$ cat config.mk
export PLATFORM = asap7
export DESIGN_NAME = out_port_uart_tx_flat
export DESIGN_NICKNAME = d
export VERILOG_FILES = /design/src/rtl/out_port_uart_tx_if.sv /design/src/rtl/out_port_uart_tx.sv /design/src/flat_wrapper.sv
export SDC_FILE = /design/constraint.sdc
export NUM_CORES = 1
export LEC_CHECK = 0
export BUFFER_PORTS_ARGS = -buffer_cell BUFx2_ASAP7_75t_R
export CAP_MARGIN = 20
export CORE_ASPECT_RATIO = 1.1
export CORE_UTILIZATION = 60
export CORNER = WC
export CTS_CLUSTER_DIAMETER = 50
export DETAILED_ROUTE_END_ITERATION = 6
export PLACE_DENSITY = 0.8
export RECOVER_POWER = 50
export SLEW_MARGIN = 20
export SYNTH_ARGS = -nofsm -noshare
export SYNTH_HDL_FRONTEND = slang
export SYNTH_SLANG_ARGS = --single-unit
$ cat constraint.sdc
# times in ps, capacitances in fF
create_clock -name clk -period 470 [get_ports clk]
set_input_delay 23.5 -clock clk [delete_from_list [all_inputs] [get_ports clk]]
set_output_delay 23.5 -clock clk [all_outputs]
set_load 2 [all_outputs]
$ cat src/rtl/out_port_uart_tx_if.sv
// CPU out_port handshake plus UART/FIFO status, shared by the CPU side and the UART sink.
interface out_port_uart_tx_if #(
    parameter int FIFO_DEPTH_LOG2 = 2
) ();
    logic [15:0]              din;
    logic                     din_valid;
    logic                     tx;
    logic                     busy;
    logic                     fifo_full;
    logic                     overflow;
    logic [FIFO_DEPTH_LOG2:0] level;

    modport master (output din, din_valid, input tx, busy, fifo_full, overflow, level);
    modport slave  (input din, din_valid, output tx, busy, fifo_full, overflow, level);
endinterface

$ cat src/rtl/out_port_uart_tx.sv
// Buffers 16-bit CPU out_port words in a small FIFO and sends each word as two
// 8N1 UART bytes, low byte first.
module out_port_uart_tx #(
    parameter int CLKS_PER_BIT    = 16,
    parameter int FIFO_DEPTH_LOG2 = 2
) (
    input  logic              clk,
    input  logic              rst,
    out_port_uart_tx_if.slave bus
);
    localparam int DEPTH  = 1 << FIFO_DEPTH_LOG2;
    localparam int BAUD_W = (CLKS_PER_BIT > 1) ? $clog2(CLKS_PER_BIT) : 1;
    localparam logic [BAUD_W-1:0]        BAUD_LAST  = BAUD_W'(CLKS_PER_BIT - 1);
    localparam logic [FIFO_DEPTH_LOG2:0] LEVEL_FULL = (FIFO_DEPTH_LOG2 + 1)'(DEPTH);

    typedef enum logic [1:0] {IDLE, START, DATA, STOP} state_t;

    state_t                   state_reg, state_next;
    logic [BAUD_W-1:0]        baud_reg, baud_next;
    logic [2:0]               bit_idx_reg, bit_idx_next;
    logic                     byte_sel_reg, byte_sel_next;
    logic                     tx_reg, tx_next;
    logic [15:0]              hold_reg;
    logic [7:0]               cur_byte;

    logic [15:0]              mem [DEPTH];
    logic [FIFO_DEPTH_LOG2-1:0] wr_ptr_reg, rd_ptr_reg;
    logic [FIFO_DEPTH_LOG2:0] level_reg, level_next;
    logic                     fifo_full_reg, overflow_reg;
    logic                     pop, push;

    // A full FIFO still accepts a word when the head leaves on the same edge.
    assign pop  = (state_reg == IDLE) && (level_reg != '0);
    assign push = bus.din_valid && ((level_reg != LEVEL_FULL) || pop);

    always_comb begin
        level_next = level_reg;
        if (push && !pop)
            level_next = level_reg + 1'b1;
        else if (pop && !push)
            level_next = level_reg - 1'b1;
    end

    always_ff @(posedge clk or posedge rst) begin
        if (rst) begin
            wr_ptr_reg    <= '0;
            rd_ptr_reg    <= '0;
            level_reg     <= '0;
            fifo_full_reg <= 1'b0;
            overflow_reg  <= 1'b0;
        end else begin
            if (push)
                wr_ptr_reg <= wr_ptr_reg + 1'b1;
            if (pop)
                rd_ptr_reg <= rd_ptr_reg + 1'b1;
            level_reg     <= level_next;
            fifo_full_reg <= (level_next == LEVEL_FULL);
            if (bus.din_valid && !push)
                overflow_reg <= 1'b1;
        end
    end

    // Storage has no reset; the hold register doubles as the RAM's registered read port.
    always_ff @(posedge clk) begin
        if (push)
            mem[wr_ptr_reg] <= bus.din;
        if (pop)
            hold_reg <= mem[rd_ptr_reg];
    end

    generate
        for (genvar gi = 0; gi < 8; gi++) begin : g_byte_mux
            assign cur_byte[gi] = byte_sel_reg ? hold_reg[8 + gi] : hold_reg[gi];
        end
    endgenerate

    always_ff @(posedge clk or posedge rst) begin
        if (rst) begin
            state_reg    <= IDLE;
            baud_reg     <= '0;
            bit_idx_reg  <= '0;
            byte_sel_reg <= 1'b0;
            tx_reg       <= 1'b1;
        end else begin
            state_reg    <= state_next;
            baud_reg     <= baud_next;
            bit_idx_reg  <= bit_idx_next;
            byte_sel_reg <= byte_sel_next;
            tx_reg       <= tx_next;
        end
    end

    always_comb begin
        state_next    = state_reg;
        baud_next     = baud_reg;
        bit_idx_next  = bit_idx_reg;
        byte_sel_next = byte_sel_reg;
        tx_next       = 1'b1;
        case (state_reg)
            IDLE: begin
                baud_next    = '0;
                bit_idx_next = '0;
                if (pop) begin
                    state_next    = START;
                    byte_sel_next = 1'b0;
                end
            end
            START: begin
                tx_next = 1'b0;
                if (baud_reg == BAUD_LAST) begin
                    state_next   = DATA;
                    baud_next    = '0;
                    bit_idx_next = '0;
                end else begin
                    baud_next = baud_reg + 1'b1;
                end
            end
            DATA: begin
                tx_next = cur_byte[bit_idx_reg];
                if (baud_reg == BAUD_LAST) begin
                    baud_next = '0;
                    if (bit_idx_reg == 3'd7)
                        state_next = STOP;
                    else
                        bit_idx_next = bit_idx_reg + 1'b1;
                end else begin
                    baud_next = baud_reg + 1'b1;
                end
            end
            STOP: begin
                if (baud_reg == BAUD_LAST) begin
                    baud_next = '0;
                    // The high byte follows the low byte's stop bit with no idle gap.
                    if (!byte_sel_reg) begin
                        byte_sel_next = 1'b1;
                        state_next    = START;
                    end else begin
                        state_next = IDLE;
                    end
                end else begin
                    baud_next = baud_reg + 1'b1;
                end
            end
            default: state_next = IDLE;
        endcase
    end

    assign bus.tx        = tx_reg;
    assign bus.busy      = (level_reg != '0) || (state_reg != IDLE);
    assign bus.fifo_full = fifo_full_reg;
    assign bus.overflow  = overflow_reg;
    assign bus.level     = level_reg;
endmodule

$ cat src/flat_wrapper.sv
// flat-port wrapper written by rule: the top's interface ports become plain ports
module out_port_uart_tx_flat 
#(
    parameter int CLKS_PER_BIT    = 16,
    parameter int FIFO_DEPTH_LOG2 = 2
)
  (clk, rst, bus_din, bus_din_valid, bus_tx, bus_busy, bus_fifo_full, bus_overflow, bus_level);
  out_port_uart_tx_if #(.FIFO_DEPTH_LOG2(FIFO_DEPTH_LOG2)) bus_i ();
  input  logic clk;
  input  logic rst;
  input wire logic [$bits(bus_i.din)-1:0] bus_din;
  input wire logic [$bits(bus_i.din_valid)-1:0] bus_din_valid;
  output wire logic [$bits(bus_i.tx)-1:0] bus_tx;
  output wire logic [$bits(bus_i.busy)-1:0] bus_busy;
  output wire logic [$bits(bus_i.fifo_full)-1:0] bus_fifo_full;
  output wire logic [$bits(bus_i.overflow)-1:0] bus_overflow;
  output wire logic [$bits(bus_i.level)-1:0] bus_level;
  assign bus_i.din = bus_din;
  assign bus_i.din_valid = bus_din_valid;
  assign bus_tx = bus_i.tx;
  assign bus_busy = bus_i.busy;
  assign bus_fifo_full = bus_i.fifo_full;
  assign bus_overflow = bus_i.overflow;
  assign bus_level = bus_i.level;
  out_port_uart_tx #(.CLKS_PER_BIT(CLKS_PER_BIT), .FIFO_DEPTH_LOG2(FIFO_DEPTH_LOG2)) u_core (.clk(clk), .rst(rst), .bus(bus_i));
endmodule
$ cat asap7_excerpts/config.mk
# Excerpt of asap7/config.mk
# A value set with ?= is a default, which the design's own settings replace.
export DONT_USE_CELLS          = *x1p*_ASAP7* *xp*_ASAP7*
export DONT_USE_CELLS          += SDF* ICG*
export IO_PLACER_H             ?= M4
export IO_PLACER_V             ?= M5
export MIN_ROUTING_LAYER       ?= M2
export MIN_CLK_ROUTING_LAYER   ?= M4
export MAX_ROUTING_LAYER       ?= M7
$ cat asap7_excerpts/tech.lef
# Excerpt of asap7/lef/asap7_tech_1x_201209.lef
LAYER M1
  TYPE ROUTING ;
  DIRECTION VERTICAL ;
  PITCH 0.036 ;
  WIDTH 0.018 ;
END M1
LAYER M2
  TYPE ROUTING ;
  DIRECTION HORIZONTAL ;
  WIDTH 0.018 ;
  PITCH 0.045 0.036 ;
END M2
LAYER M3
  TYPE ROUTING ;
  DIRECTION VERTICAL ;
  PITCH 0.036 ;
  WIDTH 0.018 ;
END M3
LAYER M4
  TYPE ROUTING ;
  DIRECTION HORIZONTAL ;
  PITCH 0.048 ;
  WIDTH 0.024 ;
END M4
LAYER M5
  TYPE ROUTING ;
  DIRECTION VERTICAL ;
  PITCH 0.048 ;
  WIDTH 0.024 ;
END M5
LAYER M6
  TYPE ROUTING ;
  DIRECTION HORIZONTAL ;
  PITCH 0.064 ;
  WIDTH 0.032 ;
END M6
LAYER M7
  TYPE ROUTING ;
  DIRECTION VERTICAL ;
  PITCH 0.064 ;
  WIDTH 0.032 ;
  TYPE ROUTING ;
  DIRECTION VERTICAL ;
END M7
# Excerpt of asap7/lef/asap7sc7p5t_28_R_1x_220121a.lef
SITE asap7sc7p5t
  CLASS CORE ;
  SIZE 0.054 BY 0.270 ;
END asap7sc7p5t
$ cat asap7_excerpts/setRC.tcl
# Excerpt of asap7/setRC.tcl
# kohm/um and fF/um, for estimates until the routed wires are extracted.
set_layer_rc -layer M2 -resistance 4.62311E-02 -capacitance 1.84542E-01
set_layer_rc -layer M3 -resistance 3.63251E-02 -capacitance 1.53955E-01
set_layer_rc -layer M4 -resistance 2.03083E-02 -capacitance 1.89434E-01
set_layer_rc -layer M5 -resistance 1.93005E-02 -capacitance 1.71593E-01
set_layer_rc -layer M6 -resistance 1.18619E-02 -capacitance 1.76146E-01
set_layer_rc -layer M7 -resistance 1.25311E-02 -capacitance 1.47030E-01
set_wire_rc -signal -resistance 3.23151E-02 -capacitance 1.73323E-01
set_wire_rc -clock -resistance 5.13971E-02 -capacitance 1.44549E-01
$ cat asap7_excerpts/cells.lib
/* Excerpt of the cell library that the flow read, with its values unchanged. It holds, for a
   selection of cell families, the type with the most instances after synthesis. Some cells of the
   worst setup path after layout are included. Delay tables are given for some arcs of that path,
   cut to the rows and columns near its slews and loads. Where several tables fit an arc's edges,
   the slowest sets its delay; tables that set no delay on this path are left out. Further tables
   are examples, with their first few index points only. All files have the units and conditions of
   the first. Other cells, attributes and tables are omitted. */
/* asap7/lib/NLDM/asap7sc7p5t_AO_RVT_SS_nldm_211120.lib.gz */
library (asap7sc7p5t_AO_RVT_SS_nldm_211120) {
  delay_model : table_lookup;
  capacitive_load_unit (1,ff);
  leakage_power_unit : "1pW";
  time_unit : "1ps";
  voltage_unit : "1V";
  input_threshold_pct_fall : 50;
  input_threshold_pct_rise : 50;
  nom_temperature : 100;
  nom_voltage : 0.63;
  output_threshold_pct_fall : 50;
  output_threshold_pct_rise : 50;
  slew_lower_threshold_pct_fall : 10;
  slew_lower_threshold_pct_rise : 10;
  slew_upper_threshold_pct_fall : 90;
  slew_upper_threshold_pct_rise : 90;
  operating_conditions (PVT_0P63V_100C) {
    process : 1;
    temperature : 100;
    voltage : 0.63;
  }
  lu_table_template (delay_template_7x7_x1) {
    variable_1 : input_net_transition;
    variable_2 : total_output_net_capacitance;
  }
  power_lut_template (power_template_7x7_x1) {
    variable_1 : input_transition_time;
    variable_2 : total_output_net_capacitance;
  }
  cell (AO21x1_ASAP7_75t_R) {
    area : 0.08748;
    leakage_power () {
      value : 1595.57;
    }
    pin (Y) {
      direction : output;
      function : "(A1 * A2) + (B)";
      timing () {
        related_pin : "B";
        timing_sense : positive_unate;
        timing_type : combinational;
        when : "(!A1 * A2)";
        cell_fall (delay_template_7x7_x1) {
          index_1 ("10, 20, 40");
          index_2 ("0.72, 1.44");
          values ( \
            "32.5565, 37.1781", \
            "34.9007, 39.5338", \
            "39.6074, 44.2429" \
          );
        }
      }
      internal_power () {
        related_pin : "B";
        when : "(!A1 * !A2)";
        rise_power (power_template_7x7_x1) {
          index_1 ("5, 10, 20");
          index_2 ("0.72, 1.44, 2.88");
          values ( \
            "0.0825674, 0.085276, 0.087346", \
            "0.0801757, 0.0829891, 0.0852547", \
            "0.0757783, 0.0782676, 0.0810863" \
          );
        }
      }
    }
    pin (A1) {
      direction : input;
      capacitance : 0.514506;
      rise_capacitance : 0.514506;
      fall_capacitance : 0.50706;
    }
    pin (A2) {
      direction : input;
      capacitance : 0.528252;
      rise_capacitance : 0.528014;
      fall_capacitance : 0.528252;
    }
    pin (B) {
      direction : input;
      capacitance : 0.529141;
      rise_capacitance : 0.525341;
      fall_capacitance : 0.529141;
    }
  }
}
/* asap7/lib/NLDM/asap7sc7p5t_INVBUF_RVT_SS_nldm_220122.lib.gz */
library (asap7sc7p5t_INVBUF_RVT_SS_nldm_211120) {
  lu_table_template (delay_template_7x7_x1) {
    variable_1 : input_net_transition;
    variable_2 : total_output_net_capacitance;
  }
  cell (BUFx3_ASAP7_75t_R) {
    area : 0.08748;
    pin (Y) {
      direction : output;
      function : "A";
      timing () {
        related_pin : "A";
        timing_sense : positive_unate;
        timing_type : combinational;
        cell_rise (delay_template_7x7_x1) {
          index_1 ("80, 160");
          index_2 ("11.52, 23.04");
          values ( \
            "67.0602, 91.8163", \
            "81.1013, 105.991" \
          );
        }
      }
    }
    pin (A) {
      direction : input;
      capacitance : 0.587707;
      rise_capacitance : 0.587656;
      fall_capacitance : 0.587707;
    }
  }
  cell (INVx1_ASAP7_75t_R) {
    area : 0.04374;
    leakage_power () {
      value : 707.158;
    }
    pin (Y) {
      direction : output;
      function : "!A";
    }
    pin (A) {
      direction : input;
      capacitance : 0.578766;
      rise_capacitance : 0.578766;
      fall_capacitance : 0.578112;
    }
  }
}
/* asap7/lib/NLDM/asap7sc7p5t_OA_RVT_SS_nldm_211120.lib.gz */
library (asap7sc7p5t_OA_RVT_SS_nldm_211120) {
  lu_table_template (delay_template_7x7_x1) {
    variable_1 : input_net_transition;
    variable_2 : total_output_net_capacitance;
  }
  cell (OA31x2_ASAP7_75t_R) {
    area : 0.2187;
    pin (Y) {
      direction : output;
      function : "(A1 * B1) + (A2 * B1) + (A3 * B1)";
      timing () {
        related_pin : "A3";
        timing_sense : positive_unate;
        timing_type : combinational;
        cell_rise (delay_template_7x7_x1) {
          index_1 ("40, 80");
          index_2 ("2.88, 5.76, 11.52");
          values ( \
            "53.4093, 63.8644, 83.0351", \
            "64.9018, 75.5056, 94.6762" \
          );
        }
      }
    }
    pin (A1) {
      direction : input;
      capacitance : 0.82115;
      rise_capacitance : 0.811199;
      fall_capacitance : 0.82115;
    }
    pin (A2) {
      direction : input;
      capacitance : 0.825409;
      rise_capacitance : 0.817764;
      fall_capacitance : 0.825409;
    }
    pin (A3) {
      direction : input;
      capacitance : 1.00409;
      rise_capacitance : 1.00409;
      fall_capacitance : 1.00095;
    }
    pin (B1) {
      direction : input;
      capacitance : 0.466158;
      rise_capacitance : 0.466158;
      fall_capacitance : 0.460457;
    }
  }
}
/* asap7/lib/NLDM/asap7sc7p5t_SEQ_RVT_SS_nldm_220123.lib */
library (asap7sc7p5t_SEQ_RVT_SS_nldm_220123) {
  power_lut_template (passive_power_template_7x1) {
    variable_1 : input_transition_time;
  }
  cell (DFFHQNx1_ASAP7_75t_R) {
    area : 0.2916;
    leakage_power () {
      value : 3148.24;
    }
    pin (QN) {
      direction : output;
      function : "IQN";
    }
    pin (CLK) {
      direction : input;
      capacitance : 0.446638;
      rise_capacitance : 0.446567;
      fall_capacitance : 0.446638;
      internal_power () {
        when : "(!D * !QN)";
        fall_power (passive_power_template_7x1) {
          index_1 ("5, 10");
          values ( \
            "0.451302, 0.449199" \
          );
        }
      }
    }
    pin (D) {
      direction : input;
      capacitance : 0.524726;
      rise_capacitance : 0.524726;
      fall_capacitance : 0.518657;
    }
    ff (IQN,IQNN) {
      clocked_on : "CLK";
      next_state : "!D";
    }
  }
}
/* asap7/lib/NLDM/asap7sc7p5t_SIMPLE_RVT_SS_nldm_211120.lib.gz */
library (asap7sc7p5t_SIMPLE_RVT_SS_nldm_211120) {
  lu_table_template (delay_template_7x7_x1) {
    variable_1 : input_net_transition;
    variable_2 : total_output_net_capacitance;
  }
  cell (AND3x1_ASAP7_75t_R) {
    area : 0.08748;
    pin (Y) {
      direction : output;
      function : "(A * B * C)";
      timing () {
        related_pin : "C";
        timing_sense : positive_unate;
        timing_type : combinational;
        cell_rise (delay_template_7x7_x1) {
          index_1 ("20, 40, 80");
          index_2 ("2.88, 5.76");
          values ( \
            "53.571, 72.5493", \
            "57.3482, 76.3289", \
            "63.8947, 83.0765" \
          );
        }
      }
    }
    pin (A) {
      direction : input;
      capacitance : 0.548668;
      rise_capacitance : 0.547046;
      fall_capacitance : 0.548668;
    }
    pin (B) {
      direction : input;
      capacitance : 0.511133;
      rise_capacitance : 0.511133;
      fall_capacitance : 0.501984;
    }
    pin (C) {
      direction : input;
      capacitance : 0.510343;
      rise_capacitance : 0.510343;
      fall_capacitance : 0.499426;
    }
  }
}
== Use of the excerpt's cells after synthesis ==
Instances and area
  DFFHQNx1: number 80, area 23.328 um^2
  AO21x1: number 63, area 5.511 um^2
  INVx1: number 58, area 2.537 um^2
  AND3x1: number 12, area 1.050 um^2
  BUFx3: number 10, area 0.875 um^2
  OA31x2: number 1, area 0.219 um^2
  types not in the excerpt (24): number 288, area 33.767 um^2
  total: number 512, area 67.287 um^2

== Cell delays on the worst setup path of the routed design ==
With extracted wires. A load is pins plus wire; the timer also models wire resistance, so a delay can differ from the table's value at that load.
Start of the path
  kind: flip-flop to flip-flop
  launch clock arrival: 95.0 ps
Arcs
  DFFASRHQNx1: timing arc CLK to QN, edges rise to fall, wire delay to the input 0.0 ps, input slew 42.6 ps, load 4.57 fF, arc delay 128.9 ps
  NAND2x2: timing arc A to Y, edges fall to rise, wire delay to the input 0.4 ps, input slew 79.5 ps, load 3.03 fF, arc delay 44.2 ps
  OA31x2: timing arc A3 to Y, edges rise to rise, wire delay to the input 0.2 ps, input slew 48.1 ps, load 4.05 fF, arc delay 59.8 ps
  AND3x1: timing arc C to Y, edges rise to rise, wire delay to the input 0.3 ps, input slew 41.2 ps, load 5.44 fF, arc delay 73.6 ps
  BUFx3: timing arc A to Y, edges rise to rise, wire delay to the input 1.6 ps, input slew 88.9 ps, load 13.73 fF, arc delay 72.1 ps
  NOR2x1: timing arc B to Y, edges rise to fall, wire delay to the input 2.0 ps, input slew 75.8 ps, load 0.81 fF, arc delay 28.0 ps
  AO21x1: timing arc B to Y, edges fall to fall, wire delay to the input 0.1 ps, input slew 26.8 ps, load 0.82 fF, arc delay 37.1 ps
At the end point
  arrival: 543.5 ps
  required time: 565.3 ps
  slack: 21.7 ps

==> flow_metrics.env <==
export IMPL_dpl_worst_slack_ps=29.4
export IMPL_reg2reg_depth=6
export IMPL_clk_transition_reported_paths_ps=46
export IMPL_rsz0062_at_grt="false"
export IMPL_hp_start="bus_din[10]"
export IMPL_multi_input_area_um2=30.8
export IMPL_dpl_hpwl_um=768
export IMPL_gr_total_overflow=0
export IMPL_leakage_nw=892
export IMPL_drc_errors=0
export IMPL_syn_to_final_growth_pct=12.9
export IMPL_antennaDiodeCount=0
export IMPL_synthCells=512
export IMPL_relSlewSlack_pct=44.0
export IMPL_setup_slack_ps=21.7
export IMPL_cts_max_path_buffers=2
export IMPL_wl_m2_um=444
export IMPL_cp_end_kind="register"
export IMPL_die_y_um=13.1
export IMPL_htree_levels=3
export IMPL_clk_latency_ps=97
export IMPL_swShare_pct=29.7
export IMPL_setup_viol=0
export IMPL_final_min_clock_period_ps=448
export IMPL_postRouteAntennaNets=0
export IMPL_synth_distinct_cells=30
export IMPL_status="completed"
export IMPL_synthTopCellsByCount="80 x DFFHQNx1, 63 x AO21x1, 58 x INVx1, 54 x NAND2x1, 40 x OA211x2"
export IMPL_tightest_slew_ps=179
export IMPL_via_per_inst=6.66
export IMPL_worstSetupStartpointType="register"
export IMPL_hold_path_end="u_core.mem[2][10]$_DFFE_PP_"
export IMPL_avgSynthCellArea_um2=0.131
export IMPL_cts_buffers=9
export IMPL_hold_class="in -> reg"
export IMPL_synth_area_um2=67.3
export IMPL_fillers=555
export IMPL_grt_usage_pct=9.10
export IMPL_start_util_pct=62.0
export IMPL_r2r_slack_ps=22
export IMPL_routed_wl_mm=1.13
export IMPL_arrival_ps=544
export IMPL_fin_crit_sh_pct=95.4
export IMPL_max_freq_ghz=2.23
export IMPL_final_nets=608
export IMPL_power_per_cell_area_mw_per_mm2=9580
export IMPL_wl_m3_um=576
export IMPL_clock_sinks=100
export IMPL_hold_depth=4
export IMPL_yosysTopAreaCell="DFFHQNx1"
export IMPL_ys_warn_count=1
export IMPL_sequentialPowerShare_pct=49.6
export IMPL_cp_startpoint="u_core.bus.level[0]$_DFF_PP0_"
export IMPL_yosysMostFrequentCell="DFFHQNx1"
export IMPL_num_rows=40
export IMPL_vias=4488
export IMPL_switching_power_mw=0.216
export IMPL_grt_max_degree=33
export IMPL_power_internal_mw=0.510
export IMPL_fp_dieArea_um2=159
export IMPL_grt_pass1_vias=4204
export IMPL_ys_flop_type="DFFHQNx1"
export IMPL_seq_area_um2=30.9
export IMPL_ir_drop_mv=4.26
export IMPL_post_route_util_pct=70.0
export IMPL_setup_tns_ps=0
export IMPL_num_io_pins=26
export IMPL_r2r_end="u_core.mem[2][12]$_DFFE_PP_"
export IMPL_buffer_ports_inserted=25
export IMPL_die_width_um=12.1
export IMPL_async_flop_share_pct=20.0
export IMPL_grt_pass1_wl_mm=1.88
export IMPL_cts_tree="done"
export IMPL_maxCapViolations=0
export IMPL_place_gp_congestion=0.558
export IMPL_coreArea_um2=108
export IMPL_crit_type="reg -> reg"
export IMPL_path_max_fanout=16
export IMPL_fin_skew_ps=6.76
export IMPL_p_clk_share_pct=18.8
export IMPL_drt_first_iter_violations=119
export IMPL_first_pass_iters=4
export IMPL_pwr_share_comb_pct=31.6
export IMPL_largest_reg_flops=64
export IMPL_synthTopCellsByArea="DFFHQNx1 35%, DFFASRHQNx1 11%, AO21x1 8.2%, NAND2x1 7.0%, OA211x2 6.9%"
export IMPL_final_max_slew_violation_count=0
export IMPL_drive_gt1_share_pct=35.2
export IMPL_yosysSeqAreaShare_pct=45.9
export IMPL_wl_per_cell_um=1.68
export IMPL_synth_ff_latch_count=100
export IMPL_cts_root_buffer="BUFx4"
export IMPL_final_hold_viol_count=0
export IMPL_synth_top_area_share_pct=34.7
export IMPL_cts_resized=0
export IMPL_r2r_start="u_core.bus.level[0]$_DFF_PP0_"
export IMPL_critical_path_required_ps=565
export IMPL_wl_m4_um=78
[power groups by stage]
stage / sequential (mW) / clock (mW) / combinational, mW
2_1_floorplan: 0.362 / 0 / 0.211
3_3_place_gp: 0.369 / 0 / 0.219
3_5_place_dp: 0.370 / 0 / 0.223
4_1_cts: 0.361 / 0.138 / 0.228
5_1_grt: 0.365 / 0.143 / 0.243
6_report: 0.361 / 0.137 / 0.230
[stage by stage]
stage          instances  hold slack, ps  power, mW  cell area, um^2
6_report             674            5.54      0.728             76.0
5_1_grt              674           0.369      0.751             76.0
4_1_cts              670            2.94      0.727             75.7
3_5_place_dp         619            69.3      0.592             70.6
3_3_place_gp         619            68.9      0.588             70.6
2_1_floorplan        531            36.2      0.573             68.1
[logic make-up after synthesis]
group | share of synthesized area [%]
buffers and inverters | 8.21
other | 0.0650
xor gates and xnor gates | 1.19
DFF | 45.9
AOI/OAI and AO/OA | 22.6
and+or+nand+nor | 22.0
[placed cells by master, fill, tap and decap left out, types with 2 or more instances in the layout]
cell type    Yosys  final
AO32x1           2      2
OAI21x1          2      2
OA211x2         40     40
NOR2x1          36     36
DFFASRHQNx1     20     20
BUFx24           0      2
DFFHQNx1        80     80
XNOR2x2          4      4
AO21x1          63     63
AND2x2          31     31
BUFx2           17     76
INVx5            0      2
AOI21x1          9      9
BUFx3           10      3
TIEHIx1          1     20
OR4x1            5      5
BUFx4            0      9
AND3x1          12     12
OA21x2          30     30
INVx1           58     59
OR3x1           22     22
NAND2x1         54     54
OR2x2            2      2
[critical path, stage by stage, from the launching register on]
cell	delay, ps
DFFASRHQNx1	129
NAND2x2	44
OA31x2	60
AND3x1	74
BUFx3	72
NOR2x1	28
AO21x1	37
[layout make-up]
type                    instances  share of cell area (%)
flip-flops and latches        100                    40.7
multi-input cells             319                    40.6
repair buffers                 80                    7.83
inverters                      59                    3.40
well taps                      80                    3.07
clock buffers                  12                    2.51
tie cells                      20                    1.15
clock inverters                 4                   0.787
[worst max path at each step]
stage | slack [ps] | end | cells past startpoint
5_1_grt | 7 | u_core.mem[2][15]$_DFFE_PP_ | 6
4_1_cts | 20 | u_core.mem[2][12]$_DFFE_PP_ | 6
3_3_place_gp | 40 | u_core.mem[2][4]$_DFFE_PP_ | 6
6_report | 22 | u_core.mem[2][12]$_DFFE_PP_ | 6
3_5_place_dp | 29 | u_core.mem[2][5]$_DFFE_PP_ | 6
2_1_floorplan | 60 | u_core.hold_reg[14]$_DFFE_PP_ | 6
[what timing repair did]
item / 4_1_cts / 5_1_grt
setup buffers: 0 / 2
setup endpoints to repair: 0 / 2
endpoints found under the hold margin: 79 / 2
hold buffers: 35 / 2
[layer usage]
metal  up-vias  global-route usage (%)  share of wire (%)
M1        1822                       -                  -
M2        2437                    20.2                 39
M3         200                    19.4                 51
M4          29                    1.54                6.9
M5           0                    3.22                2.9
M6           0                       0                  0
M7           -                       0                  0
(Power assumes the default switching activity.)
